$ cat src/rtl/pack_arb.sv
// Round-robin scheduler that locks one requester per packet and feeds its beats to a shared packer.
// Latency: one cycle from accept to the registered pk_* outputs; one beat per cycle, no inter-packet bubble.
// Backpressure: stall or an idle owner holds everything; req_rdy is combinational on req_vld/state/ptr/stall.
module pack_arb #(
  parameter int R    = 4,
  parameter int N    = 8,
  parameter int W    = 32,
  parameter int MAXB = 16
) (
  input  logic                 clk,
  input  logic                 rst,
  input  logic [R-1:0]         req_vld,
  input  logic [R-1:0]         req_last,
  input  logic [R*N-1:0]       req_mask,
  input  logic [R*N*W-1:0]     req_w,
  output logic [R-1:0]         req_rdy,
  input  logic                 stall,
  output logic                 pk_pass_r,
  output logic [N*W-1:0]       pk_w_r,
  output logic [N-1:0]         pk_vld_r,
  output logic [$clog2(R)-1:0] pk_src_r,
  output logic                 pk_last_r,
  output logic                 err_r
);

  localparam int SW = $clog2(R);
  localparam int BW = $clog2(MAXB + 1);

  typedef enum logic {IDLE = 1'b0, LOCK = 1'b1} state_t;

  state_t         state_q, state_d;
  logic [SW-1:0]  owner_q, owner_d;
  logic [SW-1:0]  ptr_q, ptr_d;
  logic [BW-1:0]  bcnt_q, bcnt_d;
  logic           pk_pass_q, pk_pass_d;
  logic           pk_last_q, pk_last_d;
  logic [SW-1:0]  pk_src_q, pk_src_d;
  logic [N-1:0]   pk_vld_q, pk_vld_d;
  logic [N*W-1:0] pk_w_q, pk_w_d;
  logic           err_q, err_d;

  logic [SW-1:0]  gnt_idx;
  logic           gnt_found;
  logic           acc;
  logic           acc_last;
  logic           forced;

  // Grant selection: owner while locked, otherwise first valid requester after ptr.
  always_comb begin
    gnt_idx   = owner_q;
    gnt_found = 1'b0;
    req_rdy   = '0;
    if (state_q == LOCK) begin
      gnt_found = ~stall;
    end else if (!stall) begin
      for (int k = 1; k <= R; k++) begin
        if (!gnt_found && req_vld[(int'(ptr_q) + k) % R]) begin
          gnt_found = 1'b1;
          gnt_idx   = SW'((int'(ptr_q) + k) % R);
        end
      end
    end
    if (gnt_found) req_rdy[gnt_idx] = 1'b1;
  end

  // Accept qualification and forced-release detection on the granted beat.
  always_comb begin
    acc      = gnt_found & req_vld[gnt_idx];
    acc_last = req_last[gnt_idx];
    if (state_q == LOCK) begin
      forced = acc & ~acc_last & ((int'(bcnt_q) + 1) == MAXB);
    end else begin
      forced = acc & ~acc_last & (MAXB == 1);
    end
  end

  // Next-state: lock bookkeeping, pointer update and packer-input capture.
  always_comb begin
    state_d   = state_q;
    owner_d   = owner_q;
    ptr_d     = ptr_q;
    bcnt_d    = bcnt_q;
    err_d     = err_q;
    pk_pass_d = acc;
    pk_last_d = acc & (acc_last | forced);
    pk_src_d  = pk_src_q;
    pk_vld_d  = pk_vld_q;
    pk_w_d    = pk_w_q;
    if (acc) begin
      pk_src_d = gnt_idx;
      pk_vld_d = req_mask[int'(gnt_idx)*N +: N];
      pk_w_d   = req_w[int'(gnt_idx)*N*W +: N*W];
      if (acc_last || forced) begin
        state_d = IDLE;
        ptr_d   = gnt_idx;
        bcnt_d  = '0;
      end else if (state_q == IDLE) begin
        state_d = LOCK;
        owner_d = gnt_idx;
        bcnt_d  = BW'(1);
      end else begin
        bcnt_d  = bcnt_q + BW'(1);
      end
      if (forced) err_d = 1'b1;
    end
  end

  // Control and output flops with synchronous reset.
  always_ff @(posedge clk) begin
    if (rst) begin
      state_q   <= IDLE;
      owner_q   <= '0;
      ptr_q     <= SW'(R - 1);
      bcnt_q    <= '0;
      err_q     <= 1'b0;
      pk_pass_q <= 1'b0;
      pk_last_q <= 1'b0;
      pk_src_q  <= '0;
      pk_vld_q  <= '0;
    end else begin
      state_q   <= state_d;
      owner_q   <= owner_d;
      ptr_q     <= ptr_d;
      bcnt_q    <= bcnt_d;
      err_q     <= err_d;
      pk_pass_q <= pk_pass_d;
      pk_last_q <= pk_last_d;
      pk_src_q  <= pk_src_d;
      pk_vld_q  <= pk_vld_d;
    end
  end

  // Beat data register; no reset since it is only meaningful alongside pk_pass_r.
  always_ff @(posedge clk) begin
    pk_w_q <= pk_w_d;
  end

  assign pk_pass_r = pk_pass_q;
  assign pk_last_r = pk_last_q;
  assign pk_src_r  = pk_src_q;
  assign pk_vld_r  = pk_vld_q;
  assign pk_w_r    = pk_w_q;
  assign err_r     = err_q;

endmodule

$ cat config.mk
export PLATFORM = asap7
export DESIGN_NAME = pack_arb
export DESIGN_NICKNAME = d
export VERILOG_FILES = /design/src/rtl/pack_arb.sv
export SDC_FILE = /design/constraint.sdc
export NUM_CORES = 1
export LEC_CHECK = 0
export BUFFER_PORTS_ARGS = -buffer_cell BUFx4_ASAP7_75t_R
export CELL_PAD_IN_SITES_DETAIL_PLACEMENT = 0
export CELL_PAD_IN_SITES_GLOBAL_PLACEMENT = 1
export CORE_AREA = 2.5 2.5 43.8 44
export CORNER = BC
export CTS_CLUSTER_DIAMETER = 20
export DETAILED_ROUTE_END_ITERATION = 8
export DIE_AREA = 0 0 46.3 46.5
export GPL_TIMING_DRIVEN = 0
export PLACE_DENSITY = 0.54
export SLEW_MARGIN = 5
export SYNTH_ARGS = -nofsm -noshare
export SYNTH_HDL_FRONTEND = slang
export SYNTH_SLANG_ARGS = --single-unit
$ cat constraint.sdc
# times in ps, capacitances in fF
create_clock -name clk -period 799 [get_ports clk]
set_input_delay 39.95 -clock clk [delete_from_list [all_inputs] [get_ports clk]]
set_output_delay 39.95 -clock clk [all_outputs]
set_load 3 [all_outputs]
==> metrics, run 1 <==
endpoints failing hold=0; Leak Pwr=0.3313 uW; TNS Setup=0 ps; Num CTS Buffers=20; Critical Path RT=around 760 ps; die area=0.002153 sq mm; ys async rst share=0%; M3 WL=8.535 mm; vias in the first global route=34100; XOR/XNOR Fraction of Synth Area=0%; Placed Area=about 460 sq um; core footprint=between 0.0015 and 0.002 sq mm; CP Class=flip-flop to output pin; die height=between 40 and 50 um; GR Util M4=7.557%; fin nets=6077; post-route antenna net violation count=0; hpwl dp=18.97 mm; sw power=3238 uW; Post-Synthesis Cells=a little over 3000; Clk pin slew, worst setup/hold paths=between 15 and 20 ps; final instance area=511.5 sq um; Vias=36820; Mean Syn Cell Area=0.1021 sq um; Max-Cap Viols=0; Compound-Gate Fraction of Synth Area=31.89%; ys flop type=DFFHQNx1; Max Root-Sink Buffers=3; first-pass GRT wire length=~28 mm; post-CTS sizing=0; worst-path fanout max=10; CTS tree=done; M2 Usage GRT=between 20% and 30%; Final setup viols=0; slew at the pin closest to its max-slew limit=77.73 ps; Comb power frac=between 70% and 80%; final WL=around 22 mm; Arr. time, crit path=404 ps; post-synthesis cell area=about 300 sq um; most frequent cells in the layout=BUFx4, BUFx2, INVx1, OA211x2, NAND2x1; Total GRT Usage=11.46%; # IOs=between 1000 and 1500; area share of fa/ha/maj cells after synthesis=0%; routed wire length per instance=4.009 um; Design Power=7262 uW; FMAX=2.254 GHz; H-tree Lvls=1; clock power share=7.6%; CTS root buf=BUFx8; TritonRoute pass-1 iters=4; Seq pwr share=17.7%; multi-input logic area=174.4 sq um; main combinational cell family by area after synthesis=compound AO/OA/AOI/OAI gates; Pint=4023 uW; WL M4=roughly 3 mm; worst vdd ir=roughly 2.8 mV; port bufs=1335; Pwr per Cell Area=14200 mW/mm^2; FP Rows=152; clk_skew=12.73 ps; Synth Warn #=1; final core utilization=30.21%; Setup crit end kind=output pin; Sw Share=44.59%; Vias per Instance=roughly 7; outcome=finished, final reports clean; Cell variety after synth=30; Seq/Total Area, Yosys=26.33%; RSZ-0062 raised after global routing=false; DRC Markers=0; Tmin final=443.7 ps; GPL Wtd Cong=0.6287; register area=81.36 sq um; latest clock arrival within the worst-skew pair=78 ps; grt M3 use=19.71%; clk sinks=279; Remaining Overflow, GRT=0; Die X=46.30 um; Rel. slew slack=75.71%; Placed Cells=between 4000 and 5000; Iter 0 DRT Violations=618; final worst path period share=55.53%; Seq cells post-synth=279; Setup crit start kind=flip-flop; Initial Util=between 10% and 20%; Hold Path Class=input port to flip-flop; Slew Limit Fails=0; M2 WL=roughly 7.5 mm; FILL cells=9044; area share of and/or/nand/nor cells after synthesis=roughly a quarter; global route hottest layer=M2; synth-to-layout area growth=65.52%; share of cells above drive strength 1=55.82%; Inserted Diodes=0; most common cell after layout, fill and taps aside=BUFx4; largest net degree at the start of global routing=21; post-synth net total=4093; Post-Layout Cell Count=5404
[metal layers]
layer | vias up | share of wire, %
M7 | - | 0
M5 | 4 | 12
M1 | 13760 | -
M3 | 2702 | 39
M2 | 19390 | 35
M6 | 6 | 0.037
M4 | 964 | 14
[area by class of cell]
cell class                 instances  share of cell area (%)
tap                              381                   2.172
sequential                       279                   15.91
inverter                         800                   6.844
clock buffer                      31                   1.716
timing repair buffer            1962                   35.57
buffer                           243                   3.563
multi-input combinational       1704                   34.10
clock inverter                     4                  0.1226
[final timing paths]
path	startpoint	end	slack (ps)	cells after the start
worst min-delay path	req_w[777]	pk_w_r[9]	10	5
worst max register to register	ptr_q[0]	pk_w_r[24]	381	16
worst max-delay path	ptr_q[0]	req_rdy[0]	355	11
worst min register to register	pk_w_r[58]	pk_w_r[58]	35	1
[state kept, by name (all words and copies together), names as in the netlist]
signal     count
err_r          1
pk_src_r       2
state_q        1
pk_pass_r      1
ptr_q          2
pk_last_r      1
bcnt_q         5
pk_vld_r       8
pk_w_r       256
owner_q        2
[cells in the mapped netlist, types with 2 or more instances]
cell,number,share of area [%]
OAI21x1,258,9.7
AO21x1,10,0.28
AO22x1,18,0.76
OR4x1,7,0.23
BUFx2,210,5.0
AOI21x1,2,0.075
AOI22x1,2,0.094
AND4x1,4,0.13
AND5x1,2,0.075
BUFx3,32,0.91
AO221x1,2,0.094
NOR2x1,11,0.31
AND3x1,11,0.31
OA21x2,7,0.23
AO32x1,7,0.26
NAND2x1,520,15
DFFHQNx1,279,26
OA211x2,531,20
NOR3x1,2,0.10
AOI211x1,4,0.23
OR3x1,279,7.9
AND2x2,18,0.51
INVx1,799,11
OR2x2,5,0.14
[critical path, stage by stage, from the launching register on]
cell	delay [ps]
DFFHQNx1	34
BUFx2	24
BUFx3	24
OR3x1	26
AO21x1	22
AO32x1	29
AOI22x1	16
BUFx3	26
BUFx2	36
BUFx2	33
AND2x2	18
BUFx4	19
[what timing repair did]
action / in CTS / in global routing
setup endpoints to repair: 0 / 0
setup buffers: 0 / 0
hold endpoints to repair: 248 / 0
hold buffers: 627 / 0
[power groups by stage]
stage | clock network (uW) | logic, uW | registers, uW
finish | 551 | 5420 | 1290
global route | 573 | 5670 | 1300
CTS | 562 | 5460 | 1290
floorplan | 0 | 3460 | 1280
detailed placement | 0 | 4920 | 1310
global placement | 0 | 4920 | 1310
[metrics by stage]
stage | setup slack (ps) | hold slack (ps)
global route | 328.3 | 3.112
floorplan | 470.8 | 34.02
finish | 355.3 | 9.875
detailed placement | 401.9 | 34.85
CTS | 336.0 | 0.01361
global placement | 400.7 | 34.64
[cells by family after synthesis]
family	after synthesis
compound gates	842
simple gates	862
flops	279
buf+inv	1043
Note: power is estimated with default switching activity, not from simulation.
==> inputs of run 2 (changes only) <==
Settings changed: CORE_AREA 2.5 2.5 43.8 44 to 2.5 2.5 43.3 43.5, DIE_AREA 0 0 46.3 46.5 to 0 0 45.8 46, PLACE_DENSITY 0.54 to 0.57.
Clock period 799 ps to 360 ps, I/O delays scaled along.
==> metrics, run 2 (synthesis gave the netlist of run 1 again) <==
Inserted Diodes=0 (unchanged); GPL Wtd Cong=0.6314 (+0.43%); end of the worst register-to-register path=pk_w_r[66]; die area=0.002107 sq mm (-2.1%); Initial Util=18.62% (+0.36 points); synth-to-layout area growth=104.4%; H-tree Lvls=1 (unchanged); Tmin final=378.1 ps; Leak Pwr=0.4116 uW (+24%); final core utilization=38.05% (+7.8 points); Num CTS Buffers=20 (unchanged); slew at the pin closest to its max-slew limit=93.44 ps (+15.70 ps); WL M4=2.994 mm (-2.5%); Hold Path Class=input port to flip-flop; final WL=23.27 mm (+7.4%); core footprint=0.001660 sq mm (-2.0%); largest net degree at the start of global routing=20 (-4.8%); Final setup viols=142 (+142); port bufs=1335 (unchanged); DRC Markers=0 (unchanged); Placed Area=456.3 sq um (about the same); Slew Limit Fails=0 (unchanged); Worst Setup SP=ptr_q[1]; Design Power=17010 uW (+130%); Worst R2R Setup Slack=-18 ps (-399 ps); post-route antenna net violation count=0 (unchanged); Arr. time, crit path=437 ps (+33 ps); clk_skew=13.20 ps (+0.4728 ps); TritonRoute pass-1 iters=4 (unchanged); Max-Cap Viols=0 (unchanged); endpoints failing hold=0 (unchanged); outcome=finished, violations left; Rel. slew slack=70.80% (-4.9 points); # IOs=1340 (unchanged); Remaining Overflow, GRT=0 (unchanged); failing checks=negative setup slack; RSZ-0062 raised after global routing=true; PnR worst setup slack=-18.14 ps (-373.4 ps); Slowest cell on crit path=DFFHQNx1; crit path to=pk_w_r[66]; share of cells above drive strength 1=65.83% (+10 points); Critical Path RT=419 ps (-340 ps); worst-path fanout max=6 (-4); FF-to-FF Start=ptr_q[1]; TNS Setup=-945.7 ps (-945.7 ps); die height=46 um (-1.1%); Setup crit end kind=flip-flop; hpwl dp=18.94 mm (-0.13%); first-pass GRT wire length=28.39 mm (+2.2%); FF-to-FF path depth=14 (-2); Total GRT Usage=11.94% (+0.49 points); most common cell after layout, fill and taps aside=BUFx2; Pwr per Cell Area=26930 mW/mm^2 (+90%); M2 WL=8.277 mm (+10%); Max Root-Sink Buffers=3 (unchanged); CTS root buf=BUFx8; CTS tree=done; Largest register FFs=256 (unchanged); latest clock arrival within the worst-skew pair=79 ps (+2 ps); vias in the first global route=35530 (+4.2%); most frequent cells in the layout=BUFx2, BUFx4, INVx1, OA211x2, NAND2x1; critical path cell sequence=BUFx3 > AND2x2 > AO32x1 > OR3x1 > OR4x1 > AO22x2 > OA211x2 > OR3x2 > BUFx6f > BUFx12f > BUFx6f > BUFx4 > OR3x1 > OAI21x1; clk sinks=279 (unchanged); Setup crit start kind=flip-flop; Clk pin slew, worst setup/hold paths=13 ps (-2 ps); pre-CTS WS=-24.01 ps (-425.9 ps); FP Rows=151 (-0.66%); Iter 0 DRT Violations=741 (+20%); fin nets=7529 (+24%); final instance area=631.7 sq um (+23%); routed wire length per instance=3.397 um (-15%); final worst path period share=105.0%; M3 WL=9.842 mm (+15%); Vias=45240 (+23%); crit-path max cell delay=44 ps (+8 ps); Die X=45.80 um (-1.1%); worst vdd ir=6.087 mV (+110%); CP Class=flip-flop to flip-flop; Vias per Instance=6.604 (-3.1%); FMAX=2.645 GHz
[run 2: cell types whose count changed in the layout (fill, tap and decap cells not counted), sizes merged]
cell	delta
BUF	+1451
INV	-1
[run 2: layer usage]
layer / track usage [%] / up-vias
M1: - / 16660
M7: 0 / -
M4: 7.095 / 1065
M2: 23.99 / 23820
M5: 7.872 / 2
M3: 20.50 / 3696
M6: 0 / 0
[run 2: final cells by class]
class	count	area (sq um)
Clock buffer	30	7.450
Buffer	241	27.24
Tap cell	378	11.02
Sequential cell	279	81.36
Clock inverter	3	0.5103
Inverter	800	35.02
Fill cell	8630	1028
Multi-Input combinational cell	1704	174.8
Timing Repair Buffer	3416	294.2
[run 2: through the flow]
stage	std cells	hold slack (ps)
2_1_floorplan	3026	33.10
6_report	6851	3.531
4_1_cts	5753	-35.35
5_1_grt	6851	-1.760
3_3_place_gp	4739	34.62
3_5_place_dp	4739	34.83
[run 2: worst min path at each step]
| stage | from | end | slack (ps) | cells past startpoint |
|---|---|---|---|---|
| after CTS | req_w[965] | pk_w_r[197] | -35 | 5 |
| after floorplan | rst | err_r | 33 | 2 |
| final | req_w[751] | pk_w_r[239] | 4 | 6 |
| after detailed placement | pk_w_r[76] | pk_w_r[76] | 35 | 1 |
| after global placement | pk_w_r[94] | pk_w_r[94] | 35 | 1 |
| after global routing | req_w[486] | pk_w_r[230] | -2 | 6 |
[run 2: power breakdown]
| part | internal (uW) | switching (uW) |
|---|---|---|
| logic | 6480 | 6580 |
| registers | 2400 | 462 |
| clock network | 578 | 507 |
| total | 9460 | 7550 |
[run 2: repair_timing]
item / 4_1_cts / 5_1_grt
hold buffers: 961 / 1022
endpoints found under the hold margin: 275 / 256
gates cloned: 3 / 36
gates resized for setup: 107 / 262
pin swaps: 15 / 44
setup buffers: 17 / 42
setup endpoints to repair: 259 / 263
[run 2: worst max-delay path, delay by kind of cell (launching register included)]
family	cells	cell delay (ps)
buf+inv	5	91
simple gates	5	123
flops	1	44
compound gates	4	83
